--- src/rtl/cdb_arbiter_if.sv ---
// cdb_arbiter_if: requester handshake and registered common-data-bus signals of the writeback arbiter
interface cdb_arbiter_if #(
  parameter int N_REQ = 4,
  parameter int ROB_W = 4
);
  logic [N_REQ-1:0]       req_valid;
  logic [N_REQ*ROB_W-1:0] req_rob_id;
  logic [N_REQ*32-1:0]    req_value;
  logic [N_REQ-1:0]       req_ready;
  logic                   cdb_valid;
  logic [ROB_W-1:0]       cdb_rob_id;
  logic [31:0]            cdb_value;
  logic [2:0]             cdb_src;
  modport master (
    output req_valid, req_rob_id, req_value,
    input  req_ready, cdb_valid, cdb_rob_id, cdb_value, cdb_src
  );
  modport slave (
    input  req_valid, req_rob_id, req_value,
    output req_ready, cdb_valid, cdb_rob_id, cdb_value, cdb_src
  );
endinterface

--- src/rtl/cdb_arbiter.sv ---
// cdb_arbiter: per-requester holding slots, round-robin grant onto a registered CDB feeding the ROB write port.
// Define CDB_FIXED_PRIO_EN to replace round-robin with lowest-index-wins fixed priority.
module cdb_arbiter #(
  parameter int N_REQ = 4,
  parameter int ROB_W = 4
) (
  input  logic             clk_in,
  input  logic             rst_in,
  input  logic             rdy_in,
  input  logic             clear_in,
  cdb_arbiter_if.slave     bus
);
  localparam int PW = (N_REQ > 1) ? $clog2(N_REQ) : 1;
  logic [N_REQ-1:0] slot_v_q, slot_v_d, grant, acc;
  logic [ROB_W-1:0] slot_id_q [N_REQ];
  logic [ROB_W-1:0] slot_id_d [N_REQ];
  logic [31:0]      slot_val_q [N_REQ];
  logic [31:0]      slot_val_d [N_REQ];
  logic [PW-1:0]    base, idx;
  logic [2:0]       g_idx;
  logic             any_g, active;
  logic             cdb_valid_q, cdb_valid_d;
  logic [ROB_W-1:0] cdb_id_q, cdb_id_d;
  logic [31:0]      cdb_val_q, cdb_val_d;
  logic [2:0]       cdb_src_q, cdb_src_d;
  // Reset is folded in so req_ready drops the moment reset asserts, not at the next edge.
  assign active        = rdy_in && !clear_in && !rst_in;
  assign bus.req_ready = {N_REQ{active}} & (~slot_v_q | grant);
  assign bus.cdb_valid  = cdb_valid_q;
  assign bus.cdb_rob_id = cdb_id_q;
  assign bus.cdb_value  = cdb_val_q;
  assign bus.cdb_src    = cdb_src_q;
  // Scan from the highest offset down so the last hit is the first occupied slot after base.
  always_comb begin
    any_g = 1'b0;
    g_idx = '0;
    idx   = '0;
    for (int k = N_REQ - 1; k >= 0; k--) begin
      idx = PW'((int'(base) + k) % N_REQ);
      if (slot_v_q[idx]) begin
        any_g = 1'b1;
        g_idx = 3'(idx);
      end
    end
    for (int i = 0; i < N_REQ; i++) grant[i] = any_g && (g_idx == 3'(i));
  end
  always_comb begin
    acc         = bus.req_valid & bus.req_ready;
    cdb_valid_d = any_g;
    cdb_id_d    = cdb_id_q;
    cdb_val_d   = cdb_val_q;
    cdb_src_d   = any_g ? g_idx : cdb_src_q;
    for (int i = 0; i < N_REQ; i++) begin
      slot_v_d[i]   = acc[i] | (slot_v_q[i] & ~grant[i]);
      slot_id_d[i]  = acc[i] ? bus.req_rob_id[i*ROB_W +: ROB_W] : slot_id_q[i];
      slot_val_d[i] = acc[i] ? bus.req_value[i*32 +: 32] : slot_val_q[i];
      cdb_id_d      = grant[i] ? slot_id_q[i] : cdb_id_d;
      cdb_val_d     = grant[i] ? slot_val_q[i] : cdb_val_d;
    end
  end
  always_ff @(posedge clk_in or posedge rst_in) begin
    if (rst_in) begin
      slot_v_q    <= '0;
      slot_id_q   <= '{default: '0};
      slot_val_q  <= '{default: '0};
      cdb_valid_q <= 1'b0;
      cdb_id_q    <= '0;
      cdb_val_q   <= '0;
      cdb_src_q   <= '0;
    end else if (rdy_in) begin
      slot_v_q    <= clear_in ? '0 : slot_v_d;
      cdb_valid_q <= clear_in ? 1'b0 : cdb_valid_d;
      slot_id_q   <= slot_id_d;
      slot_val_q  <= slot_val_d;
      if (!clear_in) begin
        cdb_id_q  <= cdb_id_d;
        cdb_val_q <= cdb_val_d;
        cdb_src_q <= cdb_src_d;
      end
    end
  end
`ifdef CDB_FIXED_PRIO_EN
  assign base = '0;
`else
  logic [PW-1:0] ptr_q, ptr_d;
  assign ptr_d = (g_idx == 3'(N_REQ - 1)) ? '0 : PW'(g_idx + 3'd1);
  assign base  = ptr_q;
  always_ff @(posedge clk_in or posedge rst_in) begin
    if (rst_in) ptr_q <= '0;
    else if (rdy_in) ptr_q <= clear_in ? '0 : (any_g ? ptr_d : ptr_q);
  end
`endif
endmodule

--- src/flat_wrapper.sv ---
// flat-port wrapper written by rule: the top's interface ports become plain ports
module cdb_arbiter_flat 
#(
  parameter int N_REQ = 4,
  parameter int ROB_W = 4
)
  (clk_in, rst_in, rdy_in, clear_in, bus_req_valid, bus_req_rob_id, bus_req_value, bus_req_ready, bus_cdb_valid, bus_cdb_rob_id, bus_cdb_value, bus_cdb_src);
  cdb_arbiter_if #(.N_REQ(N_REQ), .ROB_W(ROB_W)) bus_i ();
  input  logic clk_in;
  input  logic rst_in;
  input  logic rdy_in;
  input  logic clear_in;
  input wire logic [$bits(bus_i.req_valid)-1:0] bus_req_valid;
  input wire logic [$bits(bus_i.req_rob_id)-1:0] bus_req_rob_id;
  input wire logic [$bits(bus_i.req_value)-1:0] bus_req_value;
  output wire logic [$bits(bus_i.req_ready)-1:0] bus_req_ready;
  output wire logic [$bits(bus_i.cdb_valid)-1:0] bus_cdb_valid;
  output wire logic [$bits(bus_i.cdb_rob_id)-1:0] bus_cdb_rob_id;
  output wire logic [$bits(bus_i.cdb_value)-1:0] bus_cdb_value;
  output wire logic [$bits(bus_i.cdb_src)-1:0] bus_cdb_src;
  assign bus_i.req_valid = bus_req_valid;
  assign bus_i.req_rob_id = bus_req_rob_id;
  assign bus_i.req_value = bus_req_value;
  assign bus_req_ready = bus_i.req_ready;
  assign bus_cdb_valid = bus_i.cdb_valid;
  assign bus_cdb_rob_id = bus_i.cdb_rob_id;
  assign bus_cdb_value = bus_i.cdb_value;
  assign bus_cdb_src = bus_i.cdb_src;
  cdb_arbiter #(.N_REQ(N_REQ), .ROB_W(ROB_W)) u_core (.clk_in(clk_in), .rst_in(rst_in), .rdy_in(rdy_in), .clear_in(clear_in), .bus(bus_i));
endmodule
--- config.mk ---
export PLATFORM = ihp-sg13g2
export DESIGN_NAME = cdb_arbiter_flat
export DESIGN_NICKNAME = d
export VERILOG_FILES = /design/src/rtl/cdb_arbiter_if.sv /design/src/rtl/cdb_arbiter.sv /design/src/flat_wrapper.sv
export SDC_FILE = /design/constraint.sdc
export NUM_CORES = 1
export LEC_CHECK = 0
export BUFFER_PORTS_ARGS = -buffer_cell sg13g2_buf_2
export CAP_MARGIN = 10
export CORE_ASPECT_RATIO = 0.75
export CORE_MARGIN = 24
export CORE_UTILIZATION = 30
export CTS_BUF_LIST = sg13g2_buf_8
export CTS_CLUSTER_SIZE = 6
export DETAILED_ROUTE_END_ITERATION = 8
export PLACE_DENSITY = 0.46
export SYNTH_ARGS = -nofsm -noshare
export SYNTH_HDL_FRONTEND = slang
export SYNTH_SLANG_ARGS = --single-unit
export TNS_END_PERCENT = 5
--- constraint.sdc ---
create_clock -name clk_in -period 7.58 [get_ports clk_in]
set_input_delay 0 -clock clk_in [delete_from_list [all_inputs] [get_ports clk_in]]
set_output_delay 0 -clock clk_in [all_outputs]
set_load 0.05 [all_outputs]
==> flow_metrics.py, run 1 <==
metrics = {
    "status": {
        "status": "finished with violations",
        "violations": "fanout limit",
    },
    "sta": {
        "setup_viol": 0,
        "relSlewSlack_pct": 78.6,
        "hold_viol_final": 0,
        "worst_clock_skew_ns": 0.00558,
        "setup_tns_ns": 0,
        "drv_fanout": 1,
        "drv_slew": 0,
        "worst_pin_slew_ns": 0.536,
        "setup_ws_ns": 5.34,
        "rsz0062_at_grt": "no",
        "fmax_mhz": 447,
        "fin_crit_ns": 2.24,
        "timing.final.crit_share_pct": 29.5,
    },
    "placement": {
        "pre_cts_ws_ns": 5.35,
        "dp_cells": 1006,
        "dp_hpwl_mm": 33.1,
        "port-buffer-count": 194,
        "gp_congestion": 0.532,
    },
    "clocking": {
        "clk_pin_slew_ns": 0.03,
        "cts_buffers": 49,
        "cts_root_buf": "buf_8",
        "clock_latency_ns": 0.31,
        "postCtsSetupBuffers": 0,
        "cts_sinks": 189,
        "cts.htree.levels": 5,
        "clockBufferDepth": 3,
        "tritoncts": "built",
        "cts_resized": 0,
    },
    "global_routing": {
        "overflow": 0,
        "grt_pass1_vias": 8184,
        "grt_max_degree": 17,
        "grtUsageTotal_pct": 6.98,
        "grt_pass1_wl_mm": 62.3,
        "grt_antenna_before_repair": 0,
    },
    "worst_setup_path": {
        "path_cells": "buf_1, inv_1, a21o_1, a21oi_2, nor4_2, buf_1, buf_1, buf_1, mux2_1",
        "required_ns": 7.77,
        "critPathLaunchType": "flip-flop",
        "cpPeakStageDelay_ns": 0.43,
        "path_buf_inv": 5,
        "cpMostUsedCell": "buf_1",
        "path_max_fanout": 8,
        "path_class": "reg2reg",
        "critPathTopFamily": "buffers and inverters",
        "endpoint_kind": "flip-flop",
        "cp.arrival_ns": 2.43,
        "cp_slowest_cell": "nor4_2",
    },
    "yosys": {
        "synth_nets": 918,
        "yosys_warnings": 1,
        "ys.flop_type": "dfrbpq_1",
        "synth.mux.area_fraction_pct": 16.3,
        "yosys.area_share.xor_xnor_pct": 0,
        "yosysTopAreaCell": "dfrbpq_1",
        "synth_area_leaders": "dfrbpq_1 57%, mux2_1 16%, a21oi_1 6.3%",
        "syn_area_per_cell_um2": 21.2,
        "synth_cell_types": 31,
        "synth_comb_area_leader": "multiplexers",
        "synth_area_mm2": 0.0163,
        "synth_top_area_share_pct": 57.0,
        "synth_commonest_cells": "189 x dfrbpq_1, 146 x mux2_1, 112 x a21oi_1",
        "postSynthCellCount": 766,
        "seq_area_frac_synth_pct": 57.0,
        "yosys.area_share.simple_pct": 5.76,
        "yosys_register_bits": 189,
        "yosysMostFrequentCell": "dfrbpq_1",
        "synth-compound-area-share_pct": 14.7,
    },
    "floorplan": {
        "die-area_mm2": 0.0791,
        "coreArea_mm2": 0.0528,
        "floorplan.rows": 52,
        "start_util_pct": 30.8,
        "tap_cells": 0,
        "die_height_um": 250,
        "die_w_um": 317,
        "io_pins": 196,
    },
    "power_and_ir_drop": {
        "comb_power_share_pct": 17.1,
        "power_density_mw_per_mm2": 141,
        "p_total_uw": 3040,
        "intPower_uw": 2380,
        "vdd_drop_max_mv": 1.25,
        "seq_power_share_pct": 57.6,
        "pwr-share-clk_pct": 25.2,
        "p_switching_uw": 649,
        "leakage_uw": 2.13,
        "switching_share_pct": 21.4,
    },
    "detailed_routing": {
        "drt_iter0_drc": 367,
        "drc": 0,
        "wl_per_cell_um": 35.1,
        "antenna_left": 0,
        "route.vias.total": 7342,
        "routed_wl_mm": 42.3,
        "dr.pass1.iters": 4,
        "viasPerCell": 6.08,
    },
    "cells_and_area": {
        "fin_cells": 1207,
        "drive_gt1_share_pct": 21.0,
        "n_antenna_cell": 0,
        "syn_to_final_growth_pct": 32.1,
        "final_nets": 1358,
    },
    "job": {
        "drv_cap": 0,
    },
    "min_path": {
        "hp-class": "in2reg",
    },
}
==> power groups by stage <==
stage | registers [µW] | clock network, µW | logic [µW]
6_report | 1750 | 766 | 520
5_1_grt | 1770 | 820 | 567
4_1_cts | 1750 | 775 | 524
3_5_place_dp | 1760 | 0 | 474
3_3_place_gp | 1760 | 0 | 476
2_1_floorplan | 1810 | 0 | 280
==> path summary, 6_finish.rpt <==
check | start | slack, ns | to | cells after the start
worst max-delay path | u_core.base[1] | 5.34 | u_core.slot_val_q[75] | 9
worst min-delay path | bus_req_valid[1] | 0.05 | u_core.slot_v_q[1] | 5
worst max register to register | u_core.base[1] | 5.34 | u_core.slot_val_q[75] | 9
worst min register to register | u_core.bus.cdb_src[0] | 0.29 | u_core.bus.cdb_src[0] | 2
max in group asynchronous | rst_in | 5.92 | u_core.slot_val_q[104] | 8
min in group asynchronous | rst_in | 0.39 | u_core.base[0] | 3
==> sequential cells by signal, indices dropped and copies added, names as in the netlist <==
signal and flops:
u_core.slot_val_q 128, u_core.slot_id_q 16, u_core.slot_v_q 4, u_core.bus.cdb_valid 1, u_core.bus.cdb_rob_id 4, u_core.bus.cdb_value 32, u_core.bus.cdb_src 2, u_core.base 2
==> stage by stage <==
step	hold WS, ns	util, %	instance area [µm²]
global route	0.0414	40.7	21500
detailed placement	0.179	33.8	17900
finish	0.0464	40.7	21500
CTS	0.0125	40.7	21500
floorplan	0.0814	-	16300
global placement	0.185	33.8	17900
==> what timing repair did <==
| item | 4_1_cts | 5_1_grt |
|---|---|---|
| hold buffers | 149 | 0 |
| endpoints found under the hold margin | 151 | 0 |
| endpoints found under the setup margin | 0 | 0 |
==> cell families after synthesis <==
| group | after synthesis |
|---|---|
| AOI/OAI and AO/OA | 244 |
| DFF | 189 |
| muxes | 146 |
| and+or+nand+nor | 109 |
| buffers and inverters | 77 |
| other | 1 |
==> cells in the final DEF, fill, tap and decap left out, types with 2 or more instances in the layout <==
cell             n
or3_1            2
mux2_1         146
nand2_1         44
nor2_2           2
a22oi_1         73
a21oi_1        112
a21oi_2          3
nand2b_1        41
dfrbpq_1       189
nor2_1           6
nor2b_1          4
nand3b_1         2
a21o_1           4
o21ai_1         50
inv_1           12
buf_8           49
buf_2          194
dlygate4sd3_1  149
nand3_1          2
buf_1          113
==> metal layers <==
metal	vias up	track usage (%)	part of all wire [%]	wire (µm)
Metal1	3791	-	-	-
Metal2	3467	15.9	50	21300
Metal3	82	12.4	49	20700
Metal4	2	0	0.81	342
Metal5	-	0	0.0047	2
==> tightest hold or removal path, stage by stage <==
cell and delay [ns]:
buf_2 0.06, inv_1 0.07, nor3_1 0.05, o21ai_1 0.09
o21ai_1 0.05
==> layout make-up <==
cell class,count,area [µm²]
Clock buffer,49,1160
Clock inverter,3,16.3
Fill cell,3181,31400
Inverter,10,56.2
Multi-Input combinational cell,499,5970
Sequential cell,189,9260
Tie cell,1,7.26
Timing Repair Buffer,456,5010
Note: power is estimated with default switching activity, not from simulation.
==> run 2, diff against run 1 <==
--- a/config.mk
+++ b/config.mk
@@ -5,6 +5,7 @@
 export SDC_FILE = /design/constraint.sdc
 export NUM_CORES = 1
 export LEC_CHECK = 0
+export ABC_AREA = 1
 export BUFFER_PORTS_ARGS = -buffer_cell sg13g2_buf_2
 export CAP_MARGIN = 10
 export CORE_ASPECT_RATIO = 0.75
@@ -13,7 +14,7 @@
 export CTS_BUF_LIST = sg13g2_buf_8
 export CTS_CLUSTER_SIZE = 6
 export DETAILED_ROUTE_END_ITERATION = 8
-export PLACE_DENSITY = 0.46
+export PLACE_DENSITY = 0.45
 export SYNTH_ARGS = -nofsm -noshare
 export SYNTH_HDL_FRONTEND = slang
 export SYNTH_SLANG_ARGS = --single-unit
==> constraint.sdc (replaced) <==
create_clock -name clk_in -period 2.3 [get_ports clk_in]
set_input_delay 0 -clock clk_in [delete_from_list [all_inputs] [get_ports clk_in]]
set_output_delay 0 -clock clk_in [all_outputs]
set_load 0.05 [all_outputs]
==> run 2 against run 1 <==
Net effect: the run still ends with fanout limit unresolved; wire length up 18%; combinational power grew to 6.1 times the previous value; sequential power rose to 3.4 times the previous value; register-to-register slack worse by 5.2 ns; count of clock-buffer cells in the layout is the same; critical path depth increased by 5; core utilization is 1.3 points lower; clock power increased to 3.3 times the previous value; sequential share of layout area shrank 4.3 points; die area grew 11%; global-route usage is 0.45 points higher; critical path type unchanged; critical endpoint is now u_core.slot_val_q[27]; largest cell class unchanged.
==> flow_metrics.py, run 2 <==
metrics = {
    "status": {
        "status": "finished with violations",
        "violations": "fanout limit",
    },
    "detailed_routing": {
        "viasPerCell": 5.53,
        "drt_iter0_drc": 334,
        "dr.pass1.iters": 5,
        "antenna_left": 0,
        "route.vias.total": 9218,
        "wl_per_cell_um": 30.0,
        "routed_wl_mm": 49.9,
        "drc": 0,
    },
    "worst_setup_path": {
        "cpPeakStageDelay_ns": 0.42,
        "path_class": "reg2reg",
        "path_depth": 14,
        "reg2reg_depth": 14,
        "critPathLaunchType": "flip-flop",
        "r2r_slack_ns": 0.18,
        "path_max_fanout": 8,
        "critPathTopFamily": "buffers and inverters",
        "cpMostUsedCell": "nand2_2",
        "cp_slowest_cell": "dlygate4sd3_1",
        "path_cells": "buf_2, xor2_1, nor2_1, nor2_1, nand2_1, nand2_2, nand2_2, inv_2, nand2_2, a21oi_2, buf_1, nand3_1, dlygate4sd3_1, nand2_1",
        "endpoint_kind": "flip-flop",
        "cp.arrival_ns": 2.31,
        "path_buf_inv": 4,
        "required_ns": 2.49,
    },
    "floorplan": {
        "coreArea_mm2": 0.0606,
        "start_util_pct": 30.5,
        "die-area_mm2": 0.0879,
        "tap_cells": 0,
        "io_pins": 196,
        "floorplan.rows": 56,
        "die_w_um": 334,
        "die_height_um": 263,
    },
    "cells_and_area": {
        "syn_to_final_growth_pct": 29.2,
        "register_area_mm2": 0.00926,
        "drive_gt1_share_pct": 23.8,
        "n_antenna_cell": 0,
        "fin_cells": 1666,
        "multiInputGateArea_mm2": 0.00742,
        "largest_register": "u_core.slot_val_q",
        "final_nets": 1817,
        "fillCellCount": 3876,
        "final_common_cell": "nand2_1",
        "finalInstanceArea_mm2": 0.0238,
        "final_util_pct": 39.4,
        "final_cell_mix": "355 x nand2_1, 212 x buf_2, 189 x dfrbpq_1",
        "largest_reg_flops": 128,
    },
    "clocking": {
        "clockBufferDepth": 3,
        "cts_buffers": 49,
        "cts_sinks": 189,
        "cts.htree.levels": 5,
        "clk_pin_slew_ns": 0.03,
        "tritoncts": "built",
        "cts_root_buf": "buf_8",
        "clock_latency_ns": 0.31,
    },
    "power_and_ir_drop": {
        "p_total_uw": 11600,
        "power_density_mw_per_mm2": 486,
        "intPower_uw": 8320,
        "p_switching_uw": 3270,
        "switching_share_pct": 28.2,
        "vdd_drop_max_mv": 15.3,
        "comb_power_share_pct": 27.2,
        "seq_power_share_pct": 51.0,
        "leakage_uw": 2.44,
        "pwr-share-clk_pct": 21.8,
    },
    "sta": {
        "worst_pin_slew_ns": 0.349,
        "setup_tns_ns": 0,
        "hold_viol_final": 0,
        "drv_slew": 0,
        "setup_viol": 0,
        "fmax_mhz": 472,
        "timing.final.crit_share_pct": 92.2,
        "fin_crit_ns": 2.12,
        "rsz0062_at_grt": "yes",
        "relSlewSlack_pct": 86.1,
        "worst_clock_skew_ns": 0.00438,
        "drv_fanout": 1,
    },
    "placement": {
        "dp_cells": 1452,
        "dp_hpwl_mm": 40.2,
        "port-buffer-count": 194,
        "gp_congestion": 0.533,
        "place_area_mm2": 0.0200,
    },
    "yosys": {
        "synth_cell_types": 29,
        "syn_area_per_cell_um2": 15.6,
        "synth_commonest_cells": "355 x nand2_1, 189 x dfrbpq_1, 115 x nand2_2",
        "seq_area_frac_synth_pct": 50.2,
        "yosysTopAreaCell": "dfrbpq_1",
        "synth_area_mm2": 0.0184,
        "ys.flop_type": "dfrbpq_1",
        "yosys_warnings": 1,
        "synth_nets": 1337,
        "postSynthCellCount": 1185,
        "yosysMostFrequentCell": "nand2_1",
        "synth_top_area_share_pct": 50.2,
        "yosys_register_bits": 189,
        "synth_area_leaders": "dfrbpq_1 50%, nand2_1 14%, nand2_2 6.8%",
    },
    "job": {
        "drv_cap": 0,
    },
    "global_routing": {
        "grt_pass1_vias": 10200,
        "grt_pass1_wl_mm": 73.5,
        "grt_max_degree": 17,
        "grt_antenna_before_repair": 0,
        "grtUsageTotal_pct": 7.43,
        "overflow": 0,
    },
    "min_path": {
        "hp-class": "in2reg",
        "whs_path_depth": 4,
    },
}
==> run 2: cell types whose count changed in the layout (fill, tap and decap cells not counted), moves of 43 or more <==
cell / delta
nand2_1: +311
a21oi_1: -69
inv_1: +43
nand4_1: +72
nand2_2: +114
a22oi_1: -73
nand3_1: +111
mux2_1: -146
==> run 2: final timing paths <==
path,startpoint,to
min in group asynchronous,rst_in,u_core.slot_val_q[126]
max in group asynchronous,rst_in,u_core.slot_val_q[76]
setup / recovery,u_core.base[0],u_core.slot_val_q[27]
hold reg to reg,u_core.slot_val_q[112],u_core.slot_val_q[112]
setup reg to reg,u_core.base[0],u_core.slot_val_q[27]
hold / removal,bus_req_valid[2],u_core.slot_val_q[63]
==> run 2: logic make-up (layout without fill, tap and decap cells) <==
logic type / count (synthesis) / in the layout / share of synthesized area [%]
xor+xnor: 2 / 2 / 0.157
other cells: 1 / 1 / 0.0393
compound gates: 90 / 90 / 4.47
buf+inv: 148 / 629 / 9.59
simple gates: 755 / 755 / 35.6
flops: 189 / 189 / 50.2
==> run 2: through the flow <==
step	setup slack [ns]	hold slack, ns
2_1_floorplan	0.462	0.101
6_report	0.180	0.0635
3_5_place_dp	0.261	0.171
3_3_place_gp	0.223	0.171
5_1_grt	-0.0244	0.0677
4_1_cts	0.0189	0.0302
==> run 2: final cells by class <==
type	count	share of cell area, %
sequential	189	38.8
inverter	57	1.40
tie	1	0.0304
clock inverter	3	0.0685
multi-input combinational	847	31.1
timing repair buffer	520	23.7
clock buffer	49	4.85
==> run 2: worst register-to-register path, delay by kind of cell (launching register included) <==
family | cells | stage delay [ns]
compound gates | 1 | 0.22
xor+xnor | 1 | 0.18
buf+inv | 4 | 0.82
flops | 1 | 0.18
simple gates | 8 | 0.61
==> run 2: power by group through the flow <==
stage               Combinational (µW)  Clock, µW  Sequential (µW)
global route                      3530       2700             5990
global placement                  3010          0             5970
CTS                               3200       2560             5930
finish                            3150       2530             5910
detailed placement                3020          0             5960
floorplan                         1830          0             6240
==> run 2: what timing repair did <==
action / in CTS / in global routing
endpoints found under the setup margin: 0 / 9
resized for setup: 0 / 2
setup buffers: 0 / 1
hold buffers: 161 / 0
endpoints found under the hold margin: 148 / 0
==> run 2: metal layers <==
metal   global-route usage [%]  wire length, µm  share of wire [%]
Metal2                    15.5            23400                 47
Metal3                    14.2            26300                 53
Metal4                       0              232               0.46
Metal5                       0                5              0.010
==> run 3, diff against run 2 <==
--- a/config.mk
+++ b/config.mk
@@ -6,10 +6,10 @@
 export NUM_CORES = 1
 export LEC_CHECK = 0
 export ABC_AREA = 1
-export BUFFER_PORTS_ARGS = -buffer_cell sg13g2_buf_2
+export BUFFER_PORTS_ARGS = -buffer_cell sg13g2_buf_4
 export CAP_MARGIN = 10
 export CORE_ASPECT_RATIO = 0.75
-export CORE_MARGIN = 24
+export CORE_MARGIN = 20
 export CORE_UTILIZATION = 30
 export CTS_BUF_LIST = sg13g2_buf_8
 export CTS_CLUSTER_SIZE = 6
==> run 3 against run 2 <==
Net effect: sequential share of layout area decreased by 1.8 points; cell area up 4.8%; wire length increased by 1.5%; maximum frequency is 0.29% lower; largest cell class unchanged; the flow still finishes with violations (fanout limit); critical path depth rose by 2; critical path type unchanged; die area fell by 5.4%; critical endpoint is now u_core.slot_val_q[122].
==> flow_metrics.py, run 3 (same netlist as run 2, synthesis figures left out) <==
metrics = {
    "worst_setup_path": {
        "critPathTopFamily": "buffers and inverters",
        "cp_slowest_cell": "dlygate4sd3_1",
        "path_max_fanout": 8,
        "cp.arrival_ns": 2.32,
        "path_buf_inv": 4,
        "path_cells": "buf_1, nand2_1, nand2_1, nand2_1, nand2_2, nand2_2, nand2_2, nor2_1, nor2_2, nand2_2, nand2_2, buf_2, buf_1, nand4_1, dlygate4sd3_1, nand2_1",
        "r2r_slack_ns": 0.17,
        "path_class": "reg2reg",
        "endpoint_kind": "flip-flop",
        "cpMostUsedCell": "nand2_2",
        "cpPeakStageDelay_ns": 0.42,
        "required_ns": 2.50,
        "critPathLaunchType": "flip-flop",
    },
    "clocking": {
        "cts_root_buf": "buf_8",
        "clk_pin_slew_ns": 0.03,
        "tritoncts": "built",
        "clockBufferDepth": 3,
        "cts.htree.levels": 5,
        "cts_buffers": 49,
        "cts_sinks": 189,
        "clock_latency_ns": 0.31,
    },
    "sta": {
        "fin_crit_ns": 2.13,
        "setup_viol": 0,
        "fmax_mhz": 470,
        "setup_ws_ns": 0.174,
        "holdWs_ns": 0.0461,
        "relSlewSlack_pct": 80.8,
        "drv_slew": 0,
        "timing.final.crit_share_pct": 92.4,
        "rsz0062_at_grt": "no",
        "worst_pin_slew_ns": 0.481,
        "hold_viol_final": 0,
        "setup_tns_ns": 0,
        "worst_clock_skew_ns": 0.00557,
        "drv_fanout": 1,
    },
    "job": {
        "drv_cap": 0,
    },
    "placement": {
        "pre_cts_ws_ns": 0.238,
        "dp_hpwl_mm": 40.5,
        "port-buffer-count": 194,
        "gp_congestion": 0.533,
        "place_area_mm2": 0.0211,
    },
    "detailed_routing": {
        "drt_iter0_drc": 387,
        "viasPerCell": 5.55,
        "route.vias.total": 9312,
        "metal3WireLength_mm": 27.3,
        "dr.pass1.iters": 4,
        "wl_per_cell_um": 30.2,
        "metal2_length_mm": 23.1,
        "metal4_length_um": 285,
        "routed_wl_mm": 50.7,
        "antenna_left": 0,
        "drc": 0,
    },
    "cells_and_area": {
        "fillCellCount": 3802,
        "final_nets": 1829,
        "n_antenna_cell": 0,
        "syn_to_final_growth_pct": 35.5,
        "multiInputGateArea_mm2": 0.00741,
        "largest_register": "u_core.slot_val_q",
        "register_area_mm2": 0.00926,
        "final_util_pct": 41.3,
        "final_cell_mix": "355 x nand2_1, 194 x buf_4, 188 x dfrbpq_1",
        "finalInstanceArea_mm2": 0.0250,
        "drive_gt1_share_pct": 23.3,
        "largest_reg_flops": 128,
        "final_common_cell": "nand2_1",
    },
    "global_routing": {
        "grtUsageTotal_pct": 8.02,
        "grt_max_degree": 17,
        "overflow": 0,
        "grt_antenna_before_repair": 0,
        "grt_pass1_vias": 10500,
        "grt_pass1_wl_mm": 75.6,
    },
    "status": {
        "status": "finished with violations",
        "violations": "fanout limit",
    },
    "power_and_ir_drop": {
        "vdd_drop_max_mv": 17.0,
        "p_switching_uw": 3320,
        "leakage_uw": 2.40,
        "switching_share_pct": 28.2,
        "intPower_uw": 8470,
        "pwr-share-clk_pct": 21.5,
        "power_density_mw_per_mm2": 472,
        "seq_power_share_pct": 50.5,
        "comb_power_share_pct": 28.0,
    },
    "floorplan": {
        "coreArea_mm2": 0.0606,
        "tap_cells": 0,
        "die-area_mm2": 0.0831,
        "floorplan.rows": 56,
        "die_w_um": 326,
        "start_util_pct": 30.5,
        "io_pins": 196,
        "die_height_um": 255,
    },
    "min_path": {
        "hp-class": "in2reg",
    },
}
==> run 3: cell count changes in the layout (fill, tap and decap cells not counted), sizes merged <==
cell         before  now
buf             408  418
dlygate4sd3     161  163
==> run 3: worst paths after layout <==
path                                        from                     end  depth (start not counted)
setup / recovery                  u_core.base[0]  u_core.slot_val_q[122]                         16
hold / removal                  bus_req_valid[3]    u_core.slot_val_q[9]                          4
setup reg to reg                  u_core.base[0]  u_core.slot_val_q[122]                         16
hold reg to reg            u_core.slot_val_q[55]   u_core.slot_val_q[55]                          2
max in group asynchronous                 rst_in   u_core.slot_val_q[33]                          5
min in group asynchronous                 rst_in      u_core.slot_v_q[0]                          3
==> run 3: through the flow <==
stage	instances	power [µW]
floorplan	1185	8070
global placement	1460	9170
detailed placement	1461	9160
CTS	1676	11900
global route	1678	12400
finish	1678	11800
==> run 3: final cells by class <==
cell class	instances	area share [%]
tie	1	0.0290
sequential	189	37.1
multi-input combinational	847	29.7
inverter	57	1.34
clock inverter	3	0.0653
timing repair buffer	532	27.2
clock buffer	49	4.62
==> run 3: layer usage <==
metal,vias to the layer above,part of all wire (%),track usage (%)
Metal1,4977,-,-
Metal2,4268,46,16.4
Metal3,63,54,15.6
Metal4,4,0.56,0
Metal5,-,0.051,0
==> run 3: tightest hold or removal path, stage by stage <==
cell	delay, ns
buf_4	0.08
buf_1	0.13
nand3_1	0.07
nand2_1	0.04
==> run 3: repair_timing <==
item,in CTS,in global routing
hold buffers,163,0
setup endpoints to repair,0,12
setup buffers,0,2
hold endpoints to repair,149,0
gates resized for setup,0,2
==> run 3: power by group through the flow <==
stage / registers (µW) / clock network (µW) / logic (µW)
after floorplan: 6240 / 0 / 1830
after CTS: 5980 / 2560 / 3340
after global routing: 6040 / 2700 / 3670
after detailed placement: 6000 / 0 / 3160
final: 5960 / 2540 / 3300
after global placement: 6010 / 0 / 3160
